File: src/rtl/fetch_unit.sv
`default_nettype none
// ============================================================================
// Module   : fetch_unit
// Purpose  : Instruction fetch stage. Requests words from instruction memory
//            over a variable-latency req/ack handshake. Holds the current
//            instruction in IR with a one-entry prefetch buffer behind it.
//            A taken branch redirects the fetch and discards wrong-path data.
// Options  : FETCH_PERF_CNT_EN adds the fetch_count / bubble_count outputs.
// Revision : 1.0 - initial release
// ============================================================================
module fetch_unit #(
    parameter logic [31:0] RESET_PC  = 32'h0000_0000,
    parameter logic [31:0] NOP_INSTR = 32'hE1A0_0000
) (
    input  logic        CLOCK_50,
    input  logic        reset,
    output logic        imem_req,
    output logic [31:0] imem_addr,
    input  logic        imem_ack,
    input  logic [31:0] imem_rdata,
    input  logic        stall,
    input  logic        branch_taken,
    input  logic [31:0] branch_target,
    output logic [31:0] IR_out,
    output logic [31:0] PC_out,
    output logic [31:0] PC_plus8,
    output logic        ir_valid
`ifdef FETCH_PERF_CNT_EN
    ,
    output logic [31:0] fetch_count,
    output logic [31:0] bubble_count
`endif
);

    localparam logic [31:0] c_WORD_STEP = 32'd4;
    localparam logic [31:0] c_PC_AHEAD  = 32'd8;
    localparam logic [31:0] c_ALIGN_MSK = 32'hFFFF_FFFC;

    typedef enum logic [0:0] {
        ST_FETCH = 1'b0,
        ST_FLUSH = 1'b1
    } state_t;

    state_t      r_state;
    logic        r_pending;     // request presented earlier and not yet acked
    logic [31:0] r_fetch_pc;
    logic [31:0] r_target;      // redirect address parked while flushing
    logic [31:0] r_ir;
    logic [31:0] r_pc;
    logic        r_ir_valid;
    logic [31:0] r_buf;
    logic [31:0] r_buf_pc;
    logic        r_buf_valid;

    logic        w_consume;
    logic        w_branch;
    logic        w_slot_free;
    logic        w_req;
    logic        w_ack;
    logic        w_discard;
    logic        w_accept;
    logic        w_to_ir;
    logic [31:0] w_target;

    assign w_consume   = r_ir_valid && !stall;
    assign w_branch    = w_consume && branch_taken;
    // A new request needs somewhere to land: IR empty, IR leaving, or buffer empty.
    assign w_slot_free = !r_ir_valid || w_consume || !r_buf_valid;
    // A request, once presented, stays up until acked even if the slot test changes.
    assign w_req       = !reset && (r_pending || ((r_state == ST_FETCH) && w_slot_free));
    // Acks without a live request (e.g. left over from before a reset) are dropped.
    assign w_ack       = imem_ack && w_req;
    assign w_discard   = (r_state == ST_FLUSH) || w_branch;
    assign w_accept    = w_ack && !w_discard;
    assign w_to_ir     = !r_ir_valid || (w_consume && !r_buf_valid);
    assign w_target    = branch_target & c_ALIGN_MSK;

    assign imem_req    = w_req;
    assign imem_addr   = r_fetch_pc;
    assign IR_out      = r_ir_valid ? r_ir : NOP_INSTR;
    assign PC_out      = r_pc;
    assign PC_plus8    = r_pc + c_PC_AHEAD;
    assign ir_valid    = r_ir_valid;

    // Fetch FSM plus IR / prefetch-buffer datapath.
    always_ff @(posedge CLOCK_50) begin
        if (reset) begin
            r_state     <= ST_FETCH;
            r_pending   <= 1'b0;
            r_fetch_pc  <= RESET_PC;
            r_target    <= RESET_PC;
            r_ir        <= NOP_INSTR;
            r_pc        <= RESET_PC;
            r_ir_valid  <= 1'b0;
            r_buf       <= NOP_INSTR;
            r_buf_pc    <= RESET_PC;
            r_buf_valid <= 1'b0;
        end else begin
            r_pending <= w_req && !imem_ack;

            if (w_branch) begin
                r_ir_valid  <= 1'b0;
                r_buf_valid <= 1'b0;
            end else begin
                // Consumption first; an accepted ack below may refill a slot.
                if (w_consume) begin
                    if (r_buf_valid) begin
                        r_ir        <= r_buf;
                        r_pc        <= r_buf_pc;
                        r_ir_valid  <= 1'b1;
                        r_buf_valid <= 1'b0;
                    end else begin
                        r_ir_valid  <= 1'b0;
                    end
                end
                if (w_accept) begin
                    if (w_to_ir) begin
                        r_ir        <= imem_rdata;
                        r_pc        <= r_fetch_pc;
                        r_ir_valid  <= 1'b1;
                    end else begin
                        r_buf       <= imem_rdata;
                        r_buf_pc    <= r_fetch_pc;
                        r_buf_valid <= 1'b1;
                    end
                end
            end

            case (r_state)
                ST_FETCH: begin
                    if (w_branch) begin
                        // Keep the address on the bus until the in-flight request completes.
                        if (w_req && !imem_ack) begin
                            r_state  <= ST_FLUSH;
                            r_target <= w_target;
                        end else begin
                            r_fetch_pc <= w_target;
                        end
                    end else if (w_ack) begin
                        r_fetch_pc <= r_fetch_pc + c_WORD_STEP;
                    end
                end
                ST_FLUSH: begin
                    if (w_ack) begin
                        r_fetch_pc <= r_target;
                        r_state    <= ST_FETCH;
                    end
                end
                default: r_state <= ST_FETCH;
            endcase
        end
    end

`ifdef FETCH_PERF_CNT_EN
    logic [31:0] r_fetch_count;
    logic [31:0] r_bubble_count;

    // Count delivered instructions and idle decode cycles.
    always_ff @(posedge CLOCK_50) begin
        if (reset) begin
            r_fetch_count  <= 32'd0;
            r_bubble_count <= 32'd0;
        end else begin
            if (w_accept) begin
                r_fetch_count <= r_fetch_count + 32'd1;
            end
            if (!r_ir_valid && !stall) begin
                r_bubble_count <= r_bubble_count + 32'd1;
            end
        end
    end

    assign fetch_count  = r_fetch_count;
    assign bubble_count = r_bubble_count;
`endif

endmodule
`default_nettype wire

File: config.mk
export PLATFORM = asap7
export DESIGN_NAME = fetch_unit
export DESIGN_NICKNAME = d
export VERILOG_FILES = /design/src/rtl/fetch_unit.sv
export SDC_FILE = /design/constraint.sdc
export NUM_CORES = 1
export LEC_CHECK = 0
export BUFFER_PORTS_ARGS = -buffer_cell BUFx2_ASAP7_75t_R
export CORE_MARGIN = 2
export CORE_UTILIZATION = 61
export CORNER = BC
export DETAILED_ROUTE_END_ITERATION = 10
export GPL_TIMING_DRIVEN = 0
export PLACE_DENSITY = 0.93
export SYNTH_ARGS = -nofsm -noshare
export SYNTH_HDL_FRONTEND = slang
export SYNTH_SLANG_ARGS = --single-unit
export TNS_END_PERCENT = 100
File: constraint.sdc
# times in ps, capacitances in fF
create_clock -name CLOCK_50 -period 640 [get_ports CLOCK_50]
set_input_delay 96 -clock CLOCK_50 [delete_from_list [all_inputs] [get_ports CLOCK_50]]
set_output_delay 96 -clock CLOCK_50 [all_outputs]
set_load 0.5 [all_outputs]
[Word-level counts from Yosys, hierarchy flattened]
Cells that the tools add are included.
Storage, ports and cells
  memories kept: 0
  logic and storage cells: 66
  bits in latches: 0
  bits in read-only memories: 0
  input bits: 69
  output and inout bits: 130
  flip-flop bits (word level): 194
  memory bits (writable): 0
Cells by class
  reductions and logical operators: 23
  bitwise gates (word level): 3
  shifts and indexed selects: 0
  add/subtract/negate cells: 2
  $lt $le $gt $ge: 0
  $mul: 0
  multiplexer cells: 25
  div/mod/pow operators: 0
  equality and inequality tests: 3
Operators by type and width (number)
  two-way mux 32 bit: 13
  one-hot mux 32 bit (2 select lines): 1
  adder 32 x 3 -> 32 bit, second input constant: 1
  adder 32 x 4 -> 32 bit, second input constant: 1
  two-way mux 1 bit: 10
  AND reduction 3 bit: 3
  logical AND 1 bit: 8
  logical NOT 1 bit: 6
  inequality test 3 bit, second input constant: 2
  logical OR 1 bit: 5
  inverter 1 bit: 3
  inequality test 2 x 1 -> 1 bit, second input constant: 1
  one-hot mux 1 bit (2 select lines): 1
  OR reduction 2 bit: 1

[Longest topological paths before layout]
Gate-level depths: netlist of the first run.
  word-level depth: 11
  gate-level depth with buffers: 10
  depth with buffers taken out: 6

[Least setup slack after synthesis of the first run]
OpenSTA, ideal clock, no wires.
  kind: register to output
  start: register r_pc[3] (netlist: PC_out[3])
  end: output port PC_plus8[28]
  data required time: 544.0 ps
  stages on the path, launching flop included: 8
  data arrival time: 252.9 ps
  path slack: 291.1 ps
  path buffers: 1
  cell sequence: DFFHQNx1 > OR5x1 > OR4x2 > OR5x1 > BUFx3 > OR3x2 > OR4x2 > XNOR2x1
Between the ends
  word-level cells in the longest chain between the ends: 1
Ends and longest elaborated chain
  start: declaration: RTL line 49  | logic [31:0] r_pc;
  start signal: assignment: RTL line 109  | r_pc <= r_buf_pc;
  start signal: assignment: RTL line 119  | r_pc <= r_fetch_pc;
  adder 32 x 4 -> 32 bit: RTL line 82  | assign PC_plus8 = r_pc + c_PC_AHEAD;
  end: declaration: RTL line 26  | output logic [31:0] PC_plus8,
No other way between the ends.

[Final worst setup path of the first run]
Same ends and word-level chain as after synthesis.

==> impl_metrics.yaml, run 1 <==
outcome:
  status: "finished, final reports clean"
sta:
  hold_ws_ps: 40.73
  fin_crit_sh_pct: 69.61
  slew_violations: 0
  tightest_slew_ps: 109.6
  skew_ps: 5.242
  fmax_mhz: 2245
  setup_tns_ps: 0
  grt_setup_unrepaired: "no"
  fin_ws_ps: 194.5
  setup_violations: 0
  finalHoldViolations: 0
  min_period_ps: 445.5
  slew_headroom_pct: 65.74
placed_design:
  dp_hpwl_um: 2757
  placed_area_um2: 157.4
  dp.cells: 1402
  place_congestion: 0.6113
  dp_slack_ps: 263.0
  io_buffers: 194
routing:
  via_per_inst: 7.962
  wl_m3_um: 1716
  drtIter0Drc: 369
  drc: 0
  drt-m2-wl_um: 1114
  wl_per_cell_um: 2.475
  drtPass1Iterations: 6
  ant_nets: 0
  postRouteWirelength_um: 3549
  vias: 11420
  dr_wl_m4_um: 559
logic_synthesis:
  ys_seq_area_share_pct: 39.35
  synth_cell_types: 36
  ys.flop_type: "DFFHQNx1"
  synth_area_leaders: "DFFHQNx1, OA211x2, AO21x1"
  synth.top_cells.by_count: "DFFHQNx1, INVx1, OA211x2"
  ys_seq_elements: 189
  synthArstFlopShare_pct: 0
  synth_area_um2: 140.0
  yosysWarnings: 1
  synth_area_per_cell_um2: 0.1277
  syn_inst: 1097
  yosysTopAreaCell: "DFFHQNx1"
  synth_top_area_share_pct: 39.35
  synth_most_common_cell: "DFFHQNx1"
cts:
  cts-htree-levels: 4
  clk_pin_slew_worst_paths_ps: 15
  ctsLongestPathBuffers: 2
  cts_buffers: 17
  postCtsHoldBufs: 0
  cts_sinks: 189
  cts_tree: "done"
  clock-root-buffer: "BUFx4"
  clkLatencyLatePin_ps: 65
  cts_resized: 0
  cts_setup_buffers: 0
critical_path:
  end_kind: "output pin"
  required_ps: 544
  ff2ff_path_depth: 8
  arrival_ps: 350
  critPathLaunchType: "flip-flop"
  crit_type: "flip-flop to output pin"
  worst-path-max-fanout: 6
global_routing:
  grt_max_degree: 19
  grt_usage_pct: 11.27
  grt_pass1_wl_um: 5334
  gr-total-overflow: 0
  grt_pass1_vias: 10170
floorplan:
  boundaryPins: 199
  row_count: 55
  start_util_pct: 62.59
  fp.dieW_um: 19.15
  dieHeight_um: 19.15
  die_area_um2: 366.8
  core_um2: 223.7
power:
  power.leakage_nw: 105.5
  power_density_nw_per_um2: 6387
  ir_worst_vdd_mv: 2.648
  power_mw: 1.053
worst_hold_path:
  hold_depth: 2
  hp-class: "primary input to flip-flop"
flow_run:
  cap_viol_max_count: 0
cells_and_area:
  nets: 1380
  antenna_cells: 0
  area_growth_pct: 17.78
  final_core_util_pct: 73.72
  instances_no_fill: 1434
  fin_area_um2: 164.9
  drive_gt1_share_pct: 41.31
  nFillCells: 1032
report_power, final:
part | internal (mW) | switching, mW
Combinational | 0.0635 | 0.0651
Sequential | 0.466 | 0.0124
Clock | 0.255 | 0.191
worst max-delay path: stages, from the launching register on:
cell,delay [ps]
DFFHQNx1,48
OR5x1,44
OR4x2,44
OR5x1,34
BUFx3,18
OR3x2,31
OR4x2,35
XNOR2x1,15
BUFx2,14
cells in the final DEF (no fill, tap or decap), types with 6 or more instances in the layout:
master      n
AO221x1    62
OAI21x1    14
OR3x1      30
OR5x1       6
OR4x1      17
NAND2x1    59
OA21x2     16
OA211x2   150
INVx1     179
AOI22x1    21
AOI211x1    7
AOI221x1    8
AO21x1    115
NOR2x1     35
AOI21x1    16
OR2x2      11
BUFx2     293
BUFx10     16
DFFHQNx1  189
XNOR2x2    15
AO22x1      8
AND2x2     13
final timing paths:
| kind | start | end | slack (ps) |
|---|---|---|---|
| min reg2reg | imem_addr[16]$_SDFFE_PP0P_ | imem_addr[16]$_SDFFE_PP0P_ | 46 |
| max reg2reg | r_state$_SDFF_PP0_ | r_buf[2]$_SDFFE_PP0P_ | 338 |
| min | imem_ack | r_pending$_SDFF_PP0_ | 41 |
| max | PC_out[3]$_SDFFE_PP0P_ | PC_plus8[28] | 195 |
flip-flops by register name, indices dropped and copies added (netlist names):
name,flops
PC_out,31
imem_addr,30
ir_valid,1
r_buf,32
r_buf_pc,30
r_buf_valid,1
r_ir,32
r_pending,1
r_state,1
r_target,30
metal layers:
layer | share of wire (%) | GRT usage [%] | up-vias
M1 | - | - | 4294
M7 | 0 | 0 | -
M2 | 31 | 24.62 | 5918
M6 | 0.085 | 0 | 0
M3 | 48 | 22.92 | 1043
M5 | 4.3 | 2.968 | 4
M4 | 16 | 4.343 | 159
cell families (layout without fill, tap and decap cells):
| kind of cell | after synthesis | count (layout) | share of synthesized area (%) |
|---|---|---|---|
| AO/OA/AOI/OAI | 421 | 421 | 35.29 |
| XOR/XNOR | 19 | 19 | 2.207 |
| buffers and inverters | 281 | 507 | 10.91 |
| flip-flops | 189 | 189 | 39.35 |
| other | 1 | 2 | 0.03123 |
| AND/OR/NAND/NOR | 186 | 186 | 12.20 |
layout make-up:
class | count | area [um^2] | share of cell area (%)
clock inverters | 10 | 2.158 | 1.308
tie cells | 2 | 0.08748 | 0.05304
clock buffers | 22 | 5.351 | 3.244
well taps | 110 | 3.208 | 1.945
multi-input cells | 626 | 69.60 | 42.20
flip-flops and latches | 189 | 55.11 | 33.41
plain buffers | 101 | 7.392 | 4.482
inverters | 180 | 7.888 | 4.782
repair buffers | 194 | 14.14 | 8.574
Power figures use the tool's default switching activity.
==> inputs of run 2 (changes only) <==
Settings changed: ABC_AREA set to 1, CORE_UTILIZATION 61 to 58, PLACE_DENSITY 0.93 to 0.88.
Clock period 640 ps to 410 ps, I/O delays scaled along.
==> impl_metrics.yaml, run 2 <==
cells_and_area:
  antenna_cells: 0
  area_growth_pct: 14.52
  final_core_util_pct: 67.35
  seq_area_um2: 55.11
  fin_area_um2: 190.0
  multi_input_area_um2: 91.74
  nets: 1629
  final_common_cell: "BUFx2"
  instances_no_fill: 1697
  nFillCells: 1497
  drive_gt1_share_pct: 29.88
  final_cell_mix: "BUFx2, DFFHQNx1, NOR2x1"
placed_design:
  io_buffers: 194
  dp_slack_ps: 96.36
  dp_hpwl_um: 3064
  placed_area_um2: 183.7
  dp.cells: 1665
  place_congestion: 0.5881
logic_synthesis:
  synth_area_um2: 165.9
  ys_seq_elements: 189
  ys_seq_area_share_pct: 33.22
  syn_inst: 1346
  synth.top_cells.by_count: "DFFHQNx1, NOR2x1, INVx1"
  synth_cell_types: 37
  synth_area_per_cell_um2: 0.1232
  ys.flop_type: "DFFHQNx1"
  synthArstFlopShare_pct: 0
  yosysTopAreaCell: "DFFHQNx1"
  synth_area_leaders: "DFFHQNx1, NOR2x1, OAI21x1"
  yosysWarnings: 1
  synth_top_area_share_pct: 33.22
  synth_most_common_cell: "DFFHQNx1"
power:
  ir_worst_vdd_mv: 3.383
  internal-power_mw: 1.160
  p_sw_mw: 0.5024
  netSwitchingFraction_pct: 30.21
  p_seq_share_pct: 45.5
  power.leakage_nw: 116.6
  comb_power_share_pct: 18.0
  pwr-share-clk_pct: 36.5
  power_density_nw_per_um2: 8753
critical_path:
  arrival_ps: 317
  crit_type: "flip-flop to output pin"
  end_kind: "output pin"
  r2r-start: "ir_valid$_SDFF_PP0_"
  worst-path-max-fanout: 5
  crit_slowest_cell: "DFFHQNx1"
  required_ps: 349
  crit_buf_inv: 1
  cp_slowest_stage_delay_ps: 49
  r2r_slack_ps: 150
  critPathLaunchType: "flip-flop"
  r2r_end: "r_buf[21]$_SDFFE_PP1P_"
  path_cells: "NOR2x1 > NAND2x1 > NOR2x1 > NAND2x1 > NOR2x1 > NAND2x2 > NOR3x1 > NAND2x1 > XOR2x2 > BUFx2"
  critPathTopFamily: "simple AND/OR/NAND/NOR gates"
  ff2ff_path_depth: 10
sta:
  setup_violations: 0
  slew_headroom_pct: 72.10
  min_period_ps: 378.3
  finalHoldViolations: 0
  grt_setup_unrepaired: "no"
  skew_ps: 5.933
  fin_crit_sh_pct: 92.27
  fmax_mhz: 2643
  setup_tns_ps: 0
  slew_violations: 0
  tightest_slew_ps: 89.27
  fin_ws_ps: 31.71
floorplan:
  core_um2: 282.0
  dieHeight_um: 20.91
  row_count: 62
  boundaryPins: 199
  fp.dieW_um: 20.91
  start_util_pct: 58.81
  die_area_um2: 437.3
cts:
  clock-root-buffer: "BUFx4"
  cts_buffers: 17
  cts_tree: "done"
  ctsLongestPathBuffers: 2
  cts_sinks: 189
  clk_pin_slew_worst_paths_ps: 19
  postCtsHoldBufs: 0
  cts-htree-levels: 4
  cts_resized: 0
  clkLatencyLatePin_ps: 66
  cts_setup_buffers: 0
global_routing:
  grt_pass1_vias: 11360
  grt_usage_pct: 10.38
  grt_max_degree: 19
  gr-total-overflow: 0
  grt_pass1_wl_um: 5874
routing:
  wl_per_cell_um: 2.240
  drtPass1Iterations: 4
  via_per_inst: 7.275
  drtIter0Drc: 173
  drc: 0
  ant_nets: 0
  postRouteWirelength_um: 3802
  vias: 12350
flow_run:
  cap_viol_max_count: 0
outcome:
  status: "finished, final reports clean"
worst_hold_path:
  whs_endpoint: "imem_addr[24]$_SDFFE_PP0P_"
  hp-class: "primary input to flip-flop"
  worstHoldStart: "branch_target[24]"
  hold_depth: 3
==> run 2: cell types whose count changed after synthesis, moves of 17 or more <==
cell / delta
XOR2x2: +28
AND3x1: +19
NOR2x1: +149
OA21x2: +17
NAND2x1: +35
OAI21x1: +123
AO221x1: -57
AO21x1: -28
OR4x1: +46
OR3x1: -30
OA211x2: -117
AOI21x1: +80
==> run 2: how the worst max path moves through the flow <==
| stage | from | to | slack, ps | cells after the start |
|---|---|---|---|---|
| after floorplan | PC_out[3]$_SDFFE_PP0P_ | PC_plus8[25] | 139 | 9 |
| after global placement | PC_out[3]$_SDFFE_PP0P_ | PC_plus8[25] | 101 | 10 |
| after detailed placement | PC_out[3]$_SDFFE_PP0P_ | PC_plus8[25] | 96 | 10 |
| after CTS | PC_out[3]$_SDFFE_PP0P_ | PC_plus8[25] | 28 | 10 |
| after global routing | PC_out[3]$_SDFFE_PP0P_ | PC_plus8[25] | 19 | 10 |
| final | PC_out[3]$_SDFFE_PP0P_ | PC_plus8[25] | 32 | 10 |
==> run 2: power by group through the flow <==
| stage | sequential (mW) | clock, mW | combinational, mW |
|---|---|---|---|
| 6_report | 0.757 | 0.607 | 0.300 |
| 5_1_grt | 0.757 | 0.626 | 0.315 |
| 4_1_cts | 0.758 | 0.606 | 0.301 |
| 3_5_place_dp | 0.780 | 0 | 0.301 |
| 3_3_place_gp | 0.780 | 0 | 0.298 |
| 2_1_floorplan | 0.778 | 0 | 0.226 |
==> run 2: cells by family after synthesis <==
| kind of cell | Yosys count | synth area share, % |
|---|---|---|
| AOI/OAI and AO/OA | 417 | 28.45 |
| xor gates and xnor gates | 29 | 2.804 |
| buffers and inverters | 290 | 11.44 |
| DFF | 189 | 33.22 |
| other | 1 | 0.02637 |
| and+or+nand+nor | 420 | 24.05 |
==> run 2: final cells by class <==
class	instances	share of cell area, %
inverters	169	3.999
plain buffers	121	5.994
flip-flops and latches	189	29.01
multi-input cells	866	48.29
clock inverters	12	1.182
well taps	124	1.903
clock buffers	20	2.126
tie cells	2	0.04605
repair buffers	194	7.445
==> run 2: stage by stage <==
| step | power, mW | hold WS [ps] |
|---|---|---|
| 2_1_floorplan | 1.004 | 33.35 |
| 3_5_place_dp | 1.081 | 34.67 |
| 6_report | 1.663 | 9.946 |
| 5_1_grt | 1.698 | 7.937 |
| 3_3_place_gp | 1.078 | 33.97 |
| 4_1_cts | 1.665 | 9.388 |
==> run 2: worst register-to-register path, stage delays in order (launching register included) <==
cell	delay, ps
DFFHQNx1	46
BUFx6f	22
NOR2x2	14
NAND2x2	14
AND2x4	26
INVx3	17
NOR2x2	16
NAND2x2	31
INVx8	23
BUFx12f	28
OAI21x1	13
==> run 2: layer usage <==
layer / global-route usage [%] / wire length [um]
M4: 3.612 / 485
M2: 23.55 / 1372
M7: 0 / 0
M5: 2.679 / 146
M6: 0 / 0
M3: 20.68 / 1797
==> inputs of run 3 (changes only) <==
Settings changed: CORE_UTILIZATION 58 to 53, CTS_BUF_LIST set to BUFx16f_ASAP7_75t_R, PLACE_DENSITY 0.88 to 0.85.
Clock period 410 ps to 340 ps, I/O delays scaled along.
==> impl_metrics.yaml, run 3 (synthesis gave the netlist of run 2 again) <==
critical_path:
  crit_slowest_cell: "DFFHQNx1"
  required_ps: 289
  crit_buf_inv: 1
  cp_slowest_stage_delay_ps: 46
  crit_type: "flip-flop to output pin"
  critPathTopFamily: "simple AND/OR/NAND/NOR gates"
  crit_start: "PC_out[3]$_SDFFE_PP0P_"
  arrival_ps: 273
  critPathLaunchType: "flip-flop"
  r2r_slack_ps: 80
  end_kind: "output pin"
  r2r-start: "ir_valid$_SDFF_PP0_"
  r2r_end: "r_buf[25]$_SDFFE_PP0P_"
  worst-path-max-fanout: 5
  path_cells: "NOR2x1 > NAND2x1 > NOR2x1 > NAND2x1 > NOR2x2 > NAND2x2 > NOR3x2 > NAND2x1 > XOR2x2 > BUFx2"
  ff2ff_path_depth: 10
  critical_path.most_common_cell: "NAND2x1"
cells_and_area:
  drive_gt1_share_pct: 30.16
  antenna_cells: 0
  nets: 1634
  instances_no_fill: 1706
  area_growth_pct: 15.72
  final_core_util_pct: 63.10
  final_cell_mix: "BUFx2, DFFHQNx1, NOR2x1"
  final_common_cell: "BUFx2"
worst_hold_path:
  hold_depth: 3
  whs_endpoint: "imem_addr[18]$_SDFFE_PP0P_"
  worstHoldStart: "branch_target[18]"
  hp-class: "primary input to flip-flop"
sta:
  fin_crit_sh_pct: 95.43
  slew_violations: 0
  slew_headroom_pct: 72.36
  hold_ws_ps: 17.27
  setup_violations: 0
  setup_tns_ps: 0
  grt_setup_unrepaired: "no"
  min_period_ps: 324.5
  tightest_slew_ps: 88.45
  finalHoldViolations: 0
  skew_ps: 6.235
  fmax_mhz: 3082
routing:
  drc: 0
  drt-m2-wl_um: 1437
  vias: 12410
  dr_wl_m4_um: 503
  wl_per_cell_um: 2.302
  via_per_inst: 7.271
  wl_m3_um: 1833
  ant_nets: 0
  drtPass1Iterations: 4
  drtIter0Drc: 244
  postRouteWirelength_um: 3927
global_routing:
  grt_usage_pct: 9.905
  grt_pass1_vias: 11190
  grt_max_degree: 18
  grt_pass1_wl_um: 6068
  gr-total-overflow: 0
cts:
  cts_sinks: 189
  cts-htree-levels: 4
  cts_tree: "done"
  ctsLongestPathBuffers: 2
  clk_pin_slew_worst_paths_ps: 13
  postCtsHoldBufs: 0
  clkLatencyLatePin_ps: 50
  clock-root-buffer: "BUFx16f"
  cts_buffers: 17
placed_design:
  io_buffers: 194
  place_congestion: 0.5862
  dp_hpwl_um: 3165
  dp.cells: 1669
floorplan:
  start_util_pct: 54.53
  boundaryPins: 199
  dieHeight_um: 21.69
  fp.dieW_um: 21.69
  die_area_um2: 470.5
  core_um2: 304.2
  row_count: 64
power:
  power_density_nw_per_um2: 11360
  power.leakage_nw: 119.3
  power_mw: 2.180
  ir_worst_vdd_mv: 6.704
flow_run:
  cap_viol_max_count: 0
outcome:
  status: "finished, final reports clean"
==> run 3: cell types whose count changed in the layout (fill, tap and decap cells not counted), sizes merged <==
cell / before / now
INV: 177 / 181
BUF: 335 / 338
CKINVDC: 4 / 2
==> run 3: what timing repair did <==
item	4_1_cts	5_1_grt
pin swaps	0	2
setup buffers	0	5
endpoints found under the setup margin	4	4
gates resized for setup	2	0
==> run 3: metrics by stage <==
| step | setup WS (ps) | instance area (um^2) |
|---|---|---|
| finish | 15.53 | 192.0 |
| global route | 2.928 | 192.0 |
| CTS | 1.593 | 191.5 |
| detailed placement | 41.13 | 183.8 |
| global placement | 42.68 | 183.8 |
| floorplan | 79.41 | 165.9 |
==> run 3: final cells by class <==
class,instances,area [um^2]
Buffer,121,11.39
Fill cell,1618,112.2
Clock buffer,18,5.774
Tie cell,2,0.08748
Inverter,169,7.596
Multi-Input combinational cell,866,91.93
Clock inverter,14,1.764
Timing Repair Buffer,199,14.58
Tap cell,128,3.732
Sequential cell,189,55.11
==> run 3: tightest hold or removal path, cell delays in order <==
cell and delay [ps]:
BUFx2 12, AOI22x1 7, AOI21x1 7
==> run 3: how the worst max path moves through the flow <==
stage,depth (start not counted),slack (ps),end
after floorplan,9,79,PC_plus8[25]
after global placement,10,43,PC_plus8[25]
after detailed placement,10,41,PC_plus8[25]
after CTS,10,2,PC_plus8[25]
after global routing,10,3,PC_plus8[25]
final,10,16,PC_plus8[25]
==> run 3: power breakdown <==
part	internal, mW	leakage [nW]	switching [mW]
Clock	0.512	6.91	0.391
Sequential	0.890	30.5	0.0254
Combinational	0.149	81.8	0.214
Total	1.55	119	0.630
==> run 3: routing by layer <==
metal  track usage, %  vias to the layer above  part of all wire (%)
M6                  0                        0                 0.051
M4              4.347                      132                    13
M5              2.654                        2                   3.8
M1                  -                     4893                     -
M2              22.10                     6550                    37
M3              19.17                      828                    47
M7                  0                        -                     0
